**src/rtl/trust_ack_tracker.sv**
```systemverilog
// Outstanding-packet table feeding the router's trust counters: a matched ack
// pulses trust_inc for the entry's direction, and an entry left unacked for TIMEOUT cycles pulses trust_dec.
module trust_ack_tracker #(
  parameter int unsigned ID_W    = 4,
  parameter int unsigned DEPTH   = 4,
  parameter int unsigned TIMEOUT = 64,
  parameter int unsigned TMR_W   = 8
) (
  input  logic                         clk,
  input  logic                         reset,
  input  logic                         send_valid,
  output logic                         send_ready,
  input  logic [1:0]                   send_dir,
  input  logic [ID_W-1:0]              send_id,
  input  logic                         ack_valid,
  input  logic [1:0]                   ack_dir,
  input  logic [ID_W-1:0]              ack_id,
  output logic [3:0]                   trust_inc,
  output logic [3:0]                   trust_dec,
  output logic                         ack_unmatched,
  output logic [$clog2(DEPTH+1)-1:0]   outstanding
);

  localparam int unsigned CNT_W = $clog2(DEPTH + 1);
  localparam logic [TMR_W-1:0] TMO = TMR_W'(TIMEOUT);

  logic [DEPTH-1:0] valid_q, valid_d;
  logic [1:0]       dir_q   [DEPTH];
  logic [1:0]       dir_d   [DEPTH];
  logic [ID_W-1:0]  id_q    [DEPTH];
  logic [ID_W-1:0]  id_d    [DEPTH];
  logic [TMR_W-1:0] timer_q [DEPTH];
  logic [TMR_W-1:0] timer_d [DEPTH];

  logic [3:0]       inc_q, inc_d;
  logic [3:0]       dec_q, dec_d;
  logic             unm_q, unm_d;
  logic [CNT_W-1:0] cnt_q, cnt_d;

  logic [DEPTH-1:0] alloc_sel, ack_sel, exp_sel;
  logic             alloc_found, ack_found, exp_found;
  logic             accept;

  // Direction code to {N,S,E,W} one-hot, N in bit 3.
  function automatic logic [3:0] dir_mask(input logic [1:0] d);
    return 4'b1000 >> d;
  endfunction

  assign send_ready    = ~&valid_q;
  assign accept        = send_valid & send_ready;
  assign trust_inc     = inc_q;
  assign trust_dec     = dec_q;
  assign ack_unmatched = unm_q;
  assign outstanding   = cnt_q;

  // Lowest-index priority picks, all against pre-edge slot state.
  always_comb begin
    alloc_sel   = '0;
    ack_sel     = '0;
    exp_sel     = '0;
    alloc_found = 1'b0;
    ack_found   = 1'b0;
    exp_found   = 1'b0;
    for (int unsigned i = 0; i < DEPTH; i++) begin
      if (!alloc_found && !valid_q[i]) begin
        alloc_sel[i] = 1'b1;
        alloc_found  = 1'b1;
      end
      if (!ack_found && ack_valid && valid_q[i] &&
          dir_q[i] == ack_dir && id_q[i] == ack_id) begin
        ack_sel[i] = 1'b1;
        ack_found  = 1'b1;
      end
    end
    for (int unsigned i = 0; i < DEPTH; i++) begin
      if (!exp_found && valid_q[i] && timer_q[i] == TMO && !ack_sel[i]) begin
        exp_sel[i] = 1'b1;
        exp_found  = 1'b1;
      end
    end
  end

  always_comb begin
    valid_d = valid_q;
    dir_d   = dir_q;
    id_d    = id_q;
    timer_d = timer_q;
    inc_d   = '0;
    dec_d   = '0;
    unm_d   = ack_valid & ~ack_found;
    for (int unsigned i = 0; i < DEPTH; i++) begin
      if (ack_sel[i]) begin
        valid_d[i] = 1'b0;
        timer_d[i] = '0;
        inc_d      = dir_mask(dir_q[i]);
      end else if (exp_sel[i]) begin
        valid_d[i] = 1'b0;
        timer_d[i] = '0;
        dec_d      = dir_mask(dir_q[i]);
      end else if (valid_q[i]) begin
        if (timer_q[i] != TMO) timer_d[i] = timer_q[i] + TMR_W'(1);
      end else if (alloc_sel[i] && accept) begin
        valid_d[i] = 1'b1;
        dir_d[i]   = send_dir;
        id_d[i]    = send_id;
        timer_d[i] = '0;
      end
    end
    cnt_d = cnt_q + CNT_W'(accept) - CNT_W'(ack_found) - CNT_W'(exp_found);
  end

  always_ff @(posedge clk) begin
    if (!reset) begin
      valid_q <= '0;
      for (int unsigned i = 0; i < DEPTH; i++) begin
        dir_q[i]   <= '0;
        id_q[i]    <= '0;
        timer_q[i] <= '0;
      end
      inc_q <= '0;
      dec_q <= '0;
      unm_q <= 1'b0;
      cnt_q <= '0;
    end else begin
      valid_q <= valid_d;
      dir_q   <= dir_d;
      id_q    <= id_d;
      timer_q <= timer_d;
      inc_q   <= inc_d;
      dec_q   <= dec_d;
      unm_q   <= unm_d;
      cnt_q   <= cnt_d;
    end
  end

endmodule
```
**config.mk**
```make
export PLATFORM = asap7
export DESIGN_NAME = trust_ack_tracker
export DESIGN_NICKNAME = d
export VERILOG_FILES = /design/src/rtl/trust_ack_tracker.sv
export SDC_FILE = /design/constraint.sdc
export NUM_CORES = 1
export LEC_CHECK = 0
export BUFFER_PORTS_ARGS = -buffer_cell BUFx2_ASAP7_75t_R
export CELL_PAD_IN_SITES_DETAIL_PLACEMENT = 1
export CELL_PAD_IN_SITES_GLOBAL_PLACEMENT = 1
export CORE_ASPECT_RATIO = 1.1
export CORE_UTILIZATION = 30
export CORNER = WC
export DETAILED_ROUTE_END_ITERATION = 10
export PLACE_DENSITY_LB_ADDON = 0.08
export SLEW_MARGIN = 20
export SYNTH_ARGS = -nofsm -noshare
export SYNTH_HDL_FRONTEND = slang
export SYNTH_SLANG_ARGS = --single-unit
```
**constraint.sdc**
```tcl
# times in ps, capacitances in fF
create_clock -name clk -period 928 [get_ports clk]
set_input_delay 0 -clock clk [delete_from_list [all_inputs] [get_ports clk]]
set_output_delay 0 -clock clk [all_outputs]
set_load 0.5 [all_outputs]
```
==> results_dict.tcl, run 1 <==
set metrics [dict create \
    status "completed" \
    leakagePower_uw 0.853 \
    synth_top_cell_area_share_pct 34.6 \
    nFillCells 1123 \
    rsz0062_at_grt "no" \
    initial_utilization_pct 30.8 \
    grt_pass1_vias 3856 \
    dpl_cell_area_um2 62.3 \
    syn_area_um2 60.6 \
    fin_setup_tns_ps 0 \
    worst_path_largest_cell_delay_ps 120 \
    place_congestion 0.535 \
    ys_warn_count 1 \
    final_common_cell "DFFHQNx1" \
    drv_cap 0 \
    slew_headroom_pct 35.5 \
    fp.dieH_um 16.9 \
    ir_worst_vdd_uv 616 \
    internal_power_uw 113 \
    drv_slew 0 \
    grt_usage_pct 6.11 \
    p_seq_share_pct 50.8 \
    min_period_ps 762 \
    ant_nets 0 \
    cp_data_arrival_time_ps 835 \
    power_frac_clock_pct 37.4 \
    synthFlopType "DFFHQNx1" \
    period_share_pct 82.1 \
    drt_first_pass_iters 3 \
    port_buffers 28 \
    fin_area_um2 65.6 \
    seq_area_frac_synth_pct 34.6 \
    die_area_um2 263 \
    grt_pass1_wl_um 2020 \
    cts.reportedPaths.clkPinSlew_ps 39 \
    syn_inst 479 \
    diodes 0 \
    dp.cells 571 \
    cts-root-buf "BUFx4" \
    crit_required_ps 1001 \
    drive_gt1_share_pct 38.4 \
    crit_type "flop to flop" \
    p_sw_share_pct 24.5 \
    core_area_um2 197 \
    synth.distinct_cells 40 \
    synth-seq-cells 72 \
    pwr-share-comb_pct 11.8 \
    routed-via-count 3992 \
    switchingPower_uw 37.1 \
    rows 54 \
    synth_fp_nets 496 \
    cts_max_level 3 \
    num_io_pins 29 \
    routedWlPerCell_um 2.09 \
    worstPathMaxFanout 11 \
    clk_latency_ps 95 \
    finalHoldViolCount 0 \
    nets 509 \
    drt_iter0_markers 101 \
    worstSetupStartpointType "flop" \
    grt_overflow 0 \
    numCtsBuffers 9 \
    via_per_inst 6.60 \
    grt_max_degree 34 \
    mostFrequentLayoutCells "DFFHQNx1, BUFx2, NAND2x1, INVx1, AND2x2" \
    setup_violations 0 \
    powerDensity_nw_per_um2 2300 \
    worstPathCellList "INVx1, AND5x1, NAND2x1, OA221x2, NOR3x1, AND2x2, FAx1, OR4x1, OA21x2, XNOR2x2, AND2x2" \
    syn_area_per_cell_um2 0.127 \
    cpMostUsedCell "AND2x2" \
    numClockSinks 72 \
    fin_skew_ps 8.42 \
    areaGrowthSynthToFinish_pct 8.28 \
    multi_input_area_um2 34.1 \
    fmax_mhz 1310 \
    ctsLongestPathBuffers 2 \
    synth_area_leaders "DFFHQNx1, NAND2x1, XOR2x2" \
    regArea_um2 21.0 \
    synth_top_cell_by_area "DFFHQNx1" \
    end_kind "flop" \
    die_x_um 15.6 \
    async_reset_ff_share_pct 0 \
    postLayoutSetupSlackWorst_ps 166 \
    holdCritPathClass "input pin to flop" \
    tightest_slew_ps 206 \
    cpMaxStageDelayCell "DFFHQNx1" \
    dp_hpwl_um 951 \
    final_cells 605 \
    dp_slack_ps 170 \
    wl_um 1270 \
    route.detailed.drc 0 \
    cts_tree "built" \
]
-- metal layers --
metal / routed length (um) / track usage [%]
M2: 603 / 14.8
M3: 584 / 11.5
M4: 47 / 1.35
M5: 30 / 2.14
M6: 0 / 0
M7: 0 / 0
-- Yosys cell counts (4+ instances only) --
cell type and number:
OR3x1 18, BUFx2 40, OR2x2 8, AND2x2 32, AND4x2 4, NOR2x1 19, OA21x2 20, DFFHQNx1 72
OA211x2 26, AND3x1 24, INVx1 42, AND5x1 6, AO32x1 9, AO21x1 13, AOI21x1 9, NAND2x1 43
XOR2x2 22, XNOR2x2 7, OR4x1 10, OAI21x1 12, AND4x1 12
-- metrics by stage --
| step | power, uW | utilization, % | hold slack (ps) |
|---|---|---|---|
| after floorplan | 94.0 | - | 2.86 |
| after global placement | 96.7 | 31.6 | 50.4 |
| after detailed placement | 96.7 | 31.6 | 48.0 |
| after CTS | 153 | 33.3 | 5.55 |
| after global routing | 156 | 33.3 | 2.96 |
| final | 151 | 33.3 | 10.4 |
-- power by group through the flow --
stage | Combinational (uW) | Clock [uW] | Sequential [uW]
2_1_floorplan | 15.2 | 0 | 78.7
3_3_place_gp | 17.0 | 0 | 79.6
3_5_place_dp | 17.0 | 0 | 79.7
4_1_cts | 18.1 | 57.8 | 76.7
5_1_grt | 18.9 | 60.2 | 76.8
6_report | 17.8 | 56.5 | 76.7
-- worst max-delay path: cells and delay by family, from the launching register on --
family | cells | cell delay [ps]
AOI/OAI and AO/OA | 2 | 92
and+or+nand+nor | 6 | 281
DFF | 1 | 120
buffers and inverters | 1 | 86
adders and majority gates | 1 | 119
xor gates and xnor gates | 1 | 42
-- sequential cells by signal (all words and copies together) (netlist names) --
register / flops
ack_unmatched: 1
dir_q: 8
id_q: 16
outstanding: 3
timer_q: 32
trust_dec: 4
trust_inc: 4
valid_q: 4
-- area by class of cell --
cell class	count	share of cell area [%]
clock buffer	13	2.73
sequential	72	32.0
multi-input combinational	318	51.9
inverter	43	2.89
clock inverter	3	0.333
tap	108	4.80
timing repair buffer	48	5.33
-- worst paths after layout --
path / from / end / slack [ps] / cells past startpoint
worst max-delay path: valid_q[1]$_SDFF_PP0_ / outstanding[2]$_SDFF_PN0_ / 166 / 11
worst min-delay path: send_id[0] / id_q[0]$_SDFFE_PN0P_ / 10 / 4
worst max register to register: valid_q[1]$_SDFF_PP0_ / outstanding[2]$_SDFF_PN0_ / 166 / 11
worst min register to register: timer_q[30]$_SDFFE_PP0P_ / timer_q[30]$_SDFFE_PP0P_ / 98 / 1
-- cell families (layout without fill, tap and decap cells) --
kind of cell             count (synthesis)  after routing  share of synthesized area [%]
AO/OA/AOI/OAI                          101            101                           19.2
XOR/XNOR                                32             32                           8.54
adder cells (fa/ha/maj)                  1              1                          0.337
AND/OR/NAND/NOR                        184            184                           28.1
flip-flops                              72             72                           34.6
buffers and inverters                   89            107                           9.14
-- repair_timing --
item | CTS | global route
setup buffers | 0 | 0
hold endpoints to repair | 31 | 0
hold buffers | 18 | 0
resized for setup | 0 | 0
(Power assumes the default switching activity.)
==> run 2, diff against run 1 <==
==> constraint.sdc (replaced) <==
# times in ps, capacitances in fF
create_clock -name clk -period 660 [get_ports clk]
set_input_delay 0 -clock clk [delete_from_list [all_inputs] [get_ports clk]]
set_output_delay 0 -clock clk [all_outputs]
set_load 0.5 [all_outputs]
==> run 2 against run 1 <==
  * Clock power increased by 62%
  * Sequential share of layout area shrank 1.7 points
  * Worst hold slack improved by 0.73 ps
  * Sequential power grew 38%
  * First-iteration DRC count down 35%
  * Routed wire length increased by 4.3%
  * Critical path type unchanged
  * Critical endpoint unchanged
==> results_dict.tcl, run 2 (synthesized netlist as in run 1, its figures left out) <==
set metrics [dict create \
    core_area_um2 197 \
    route.detailed.drc 0 \
    tightest_slew_ps 204 \
    largest_register_ffs 32 \
    grt_usage_pct 6.32 \
    cts-root-buf "BUFx4" \
    rows 54 \
    crit_required_ps 749 \
    nFillCells 1128 \
    worstSetupStartpointType "flop" \
    cp_data_arrival_time_ps 746 \
    routed-via-count 4234 \
    wl_m4_um 48 \
    final_cells 648 \
    m3WireLength_um 626 \
    worstPathMaxFanout 4 \
    numClockSinks 72 \
    port_buffers 28 \
    wl_um 1320 \
    crit_start "id_q[6]$_SDFFE_PN0P_" \
    grt_overflow 0 \
    hold_depth 4 \
    postLayoutSetupSlackWorst_ps 3.01 \
    multi_input_area_um2 34.1 \
    via_per_inst 6.53 \
    mostFrequentLayoutCells "BUFx2, DFFHQNx1, NAND2x1, INVx1, AND2x2" \
    routedWlPerCell_um 2.04 \
    final_common_cell "BUFx2" \
    regArea_um2 21.0 \
    ir_worst_vdd_uv 1070 \
    setup_violations 0 \
    diodes 0 \
    die_x_um 15.6 \
    m2Wirelength_um 617 \
    cts_tree "built" \
    clk_latency_ps 94 \
    dp_hpwl_um 1010 \
    ctsLongestPathBuffers 2 \
    status "completed" \
    cts_max_level 3 \
    cts.reportedPaths.clkPinSlew_ps 39 \
    areaGrowthSynthToFinish_pct 14.3 \
    leakagePower_uw 0.936 \
    drt_first_pass_iters 3 \
    dp_slack_ps -1.18 \
    holdCritPathClass "input pin to flop" \
    r2r_slack_ps 3 \
    cpMaxStageDelayCell "FAx1" \
    fin_skew_ps 8.59 \
    drt_iter0_markers 66 \
    grt_pass1_vias 4126 \
    powerDensity_nw_per_um2 3260 \
    grt_max_degree 34 \
    rr_worst_depth 12 \
    fmax_mhz 1520 \
    routed.top_layer "M5" \
    fp.dieH_um 16.9 \
    num_io_pins 29 \
    regMostFlops "timer_q" \
    hold_start "send_id[3]" \
    period_share_pct 99.5 \
    worstPathCellList "XNOR2x1, OR5x1, OR4x1, BUFx3, AO31x2, AND2x4, FAx1, BUFx2, NOR2x1, OA21x2, XNOR2x2, AND2x2" \
    drv_cap 0 \
    drive_gt1_share_pct 43.3 \
    end_kind "flop" \
    nets 553 \
    dp.cells 612 \
    min_period_ps 657 \
    die_area_um2 263 \
    place_congestion 0.546 \
    initial_utilization_pct 30.8 \
    timing.rr.start "id_q[6]$_SDFFE_PN0P_" \
    crit_type "flop to flop" \
    drv_slew 0 \
    grt_pass1_wl_um 2090 \
    rsz0062_at_grt "yes" \
    ant_nets 0 \
    worst_path_largest_cell_delay_ps 94 \
    top_regs "timer_q (32), id_q (16), dir_q (8)" \
    numCtsBuffers 9 \
    slew_headroom_pct 36.4 \
    finalHoldViolCount 0 \
]
==> run 2: final timing paths <==
kind / endpoint
worst max-delay path: outstanding[2]$_SDFF_PN0_
worst min-delay path: id_q[3]$_SDFFE_PN0P_
worst max register to register: outstanding[2]$_SDFF_PN0_
worst min register to register: timer_q[29]$_SDFFE_PP0P_
==> run 2: area by class of cell <==
cell class	instances	area share (%)
clock inverters	2	0.210
well taps	108	4.55
flip-flops and latches	72	30.3
clock buffers	13	3.18
multi-input cells	318	49.3
repair buffers	92	9.77
inverters	43	2.74
==> run 2: per-stage QoR <==
| stage | hold WS, ps | total power, uW | setup TNS (ps) | instance area [um^2] | util (%) |
|---|---|---|---|---|---|
| after floorplan | 2.86 | 132 | -41.8 | 60.6 | - |
| after global placement | 50.3 | 137 | 0 | 65.3 | 33.2 |
| final | 11.1 | 226 | 0 | 69.3 | 35.2 |
| after CTS | 6.11 | 228 | 0 | 69.1 | 35.1 |
| after global routing | 3.62 | 233 | -23.3 | 69.3 | 35.2 |
| after detailed placement | 47.6 | 137 | -1.18 | 65.3 | 33.2 |
==> run 2: critical path: cells and delay by family (launching register included) <==
| family | cells | cell delay, ps |
|---|---|---|
| and+or+nand+nor | 5 | 218 |
| adders and majority gates | 1 | 94 |
| xor gates and xnor gates | 2 | 89 |
| DFF | 1 | 93 |
| buffers and inverters | 2 | 87 |
| AOI/OAI and AO/OA | 2 | 71 |
==> run 2: per-layer routing <==
layer | up-vias | GRT usage [%]
M1 | 1740 | -
M2 | 2359 | 14.9
M3 | 111 | 12.5
M4 | 24 | 1.35
M5 | 0 | 2.01
M6 | 0 | 0
M7 | - | 0
==> run 2: repair_timing <==
| action | in CTS | in global routing |
|---|---|---|
| gates resized for setup | 0 | 2 |
| hold buffers | 18 | 0 |
| setup buffers | 2 | 1 |
| setup endpoints to repair | 2 | 3 |
| endpoints found under the hold margin | 31 | 0 |
| pin swaps | 1 | 2 |
==> run 2: report_power, final <==
| group | internal, uW | leakage, uW | switching, uW | total [uW] |
|---|---|---|---|---|
| registers | 104 | 0.185 | 1.63 | 106 |
| logic | 14.2 | 0.705 | 13.4 | 28.3 |
| clock network | 53.8 | 0.0453 | 37.5 | 91.3 |
==> run 3, diff against run 2 <==
--- a/config.mk
+++ b/config.mk
@@ -8,7 +8,7 @@
 export BUFFER_PORTS_ARGS = -buffer_cell BUFx2_ASAP7_75t_R
 export CELL_PAD_IN_SITES_DETAIL_PLACEMENT = 1
 export CELL_PAD_IN_SITES_GLOBAL_PLACEMENT = 1
-export CORE_ASPECT_RATIO = 1.1
+export CORE_ASPECT_RATIO = 0.8
 export CORE_UTILIZATION = 30
 export CORNER = WC
 export DETAILED_ROUTE_END_ITERATION = 10
==> run 3 against run 2 <==
  * Global-route usage hardly changed
  * Routed wire length is 0.30% lower
  * Clock power is 17% lower
  * Largest cell class unchanged
  * Utilization is 0.18 points lower
  * Clock skew is 1.3 ps lower
  * Count of clock-buffer cells in the layout stayed put
  * Sequential power hardly changed
==> results_dict.tcl, run 3 (synthesized netlist as in run 1, its figures left out) <==
set metrics [dict create \
    status "completed" \
    grt-busiest-layer "M2" \
    numClockSinks 72 \
    rows 46 \
    grt_max_degree 34 \
    drive_gt1_share_pct 44.1 \
    setup_violations 0 \
    clk_latency_ps 94 \
    ir_worst_vdd_uv 951 \
    dp_slack_ps -7.68 \
    period_share_pct 98.6 \
    tightest_slew_ps 206 \
    cp_top_family "simple AND/OR/NAND/NOR gates" \
    grt_usage_pct 6.28 \
    crit_required_ps 733 \
    grt_use_m4_pct 1.97 \
    initial_utilization_pct 30.8 \
    cpMostUsedCell "OR4x1" \
    nets 558 \
    worstPathMaxFanout 4 \
    areaGrowthSynthToFinish_pct 13.5 \
    drv_cap 0 \
    cts_tree "built" \
    finalHoldViolCount 0 \
    drt_iter0_markers 116 \
    cts-root-buf "BUFx4" \
    fin_area_um2 68.8 \
    top_regs "timer_q (32), id_q (16), dir_q (8)" \
    drt_first_pass_iters 3 \
    grt_pass1_vias 4065 \
    num_io_pins 29 \
    regMostFlops "timer_q" \
    grt_pass1_wl_um 2090 \
    port_buffers 28 \
    die_x_um 17.9 \
    fmax_mhz 1540 \
    min_period_ps 651 \
    grt_overflow 0 \
    worstPathCellList "XNOR2x1, OR5x1, OR4x1, BUFx3, AO31x2, AND2x4, FAx1, OR4x1, OA21x2, XNOR2x2, AND2x2" \
    final_util_pct 35.0 \
    routedWlPerCell_um 2.06 \
    crit_type "flop to flop" \
    cpMaxStageDelayCell "DFFHQNx1" \
    leakagePower_uw 0.933 \
    routed-via-count 4267 \
    fin_skew_ps 7.27 \
    route.detailed.drc 0 \
    slew_headroom_pct 35.6 \
    diodes 0 \
    cp_data_arrival_time_ps 723 \
    final_cells 638 \
    via_per_inst 6.69 \
    grtUsagem2_pct 16.1 \
    end_kind "flop" \
    powerDensity_nw_per_um2 3060 \
    place_congestion 0.549 \
    rsz0062_at_grt "yes" \
    core_area_um2 197 \
    numCtsBuffers 9 \
    worst_path_largest_cell_delay_ps 94 \
    crit_buf_inv 1 \
    dpl_cell_area_um2 64.9 \
    ctsLongestPathBuffers 2 \
    holdCritPathClass "input pin to flop" \
    ant_nets 0 \
    fp.dieH_um 14.7 \
    mostFrequentLayoutCells "BUFx2, DFFHQNx1, NAND2x1, INVx1, AND2x2" \
    cts.reportedPaths.clkPinSlew_ps 37 \
    largest_register_ffs 32 \
    power.total_uw 210 \
    cts_max_level 3 \
    die_area_um2 263 \
    dp_hpwl_um 1010 \
    dp.cells 597 \
    drv_slew 0 \
    postLayoutSetupSlackWorst_ps 9.49 \
    final_common_cell "BUFx2" \
    use_m3_pct 11.1 \
    wl_um 1320 \
    worstSetupStartpointType "flop" \
]
-- run 3: changes by cell type in the layout (fill, tap and decap cells not counted), sizes merged --
cell  delta
BUF      +5
INV      +1
-- run 3: layout make-up --
cell class	instances	area, um^2
clock buffers	13	1.66
well taps	92	2.68
clock inverters	3	0.248
inverters	43	1.90
flip-flops and latches	72	21.0
repair buffers	97	7.14
multi-input cells	318	34.2
fillers	1137	128
-- run 3: repair_timing --
item                                   in CTS  in global routing
pin swaps                                   8                 10
endpoints found under the hold margin      31                  0
setup buffers                               4                  3
setup endpoints to repair                   2                  2
hold buffers                               18                  0
resized for setup                           1                  3
-- run 3: final timing paths --
| check | startpoint | endpoint | slack, ps | depth (start not counted) |
|---|---|---|---|---|
| setup reg to reg | id_q[6]$_SDFFE_PN0P_ | outstanding[2]$_SDFF_PN0_ | 9 | 11 |
| setup / recovery | id_q[6]$_SDFFE_PN0P_ | outstanding[2]$_SDFF_PN0_ | 9 | 11 |
| hold reg to reg | timer_q[29]$_SDFFE_PP0P_ | timer_q[29]$_SDFFE_PP0P_ | 103 | 2 |
| hold / removal | send_dir[0] | dir_q[4]$_SDFFE_PN0P_ | 11 | 4 |
-- run 3: power by group --
part | leakage [uW] | internal [uW] | switching [uW]
registers | 0.185 | 104 | 1.55
logic | 0.714 | 14.5 | 13.6
clock network | 0.0334 | 38.2 | 37.2
total | 0.933 | 157 | 52.3
-- run 3: per-layer routing --
layer | routed length, um | up-vias
M2 | 654 | 2349
M4 | 74 | 20
M3 | 566 | 146
M6 | 0 | 0
M1 | - | 1752
M5 | 21 | 0
M7 | 0 | -
-- run 3: worst reg2reg max path, stage by stage (launching register included) --
cell and delay [ps]:
DFFHQNx1 94, XNOR2x1 40, OR5x1 70, OR4x1 64, BUFx3 42, AO31x2 35
AND2x4 31, FAx1 88, OR4x1 67, OA21x2 30, XNOR2x2 42, AND2x2 27
-- run 3: per-stage QoR --
step	hold WS, ps	setup TNS [ps]
2_1_floorplan	2.86	-41.8
3_5_place_dp	48.9	-9.55
6_report	10.8	0
3_3_place_gp	51.8	0
5_1_grt	4.26	-20.5
4_1_cts	7.06	0
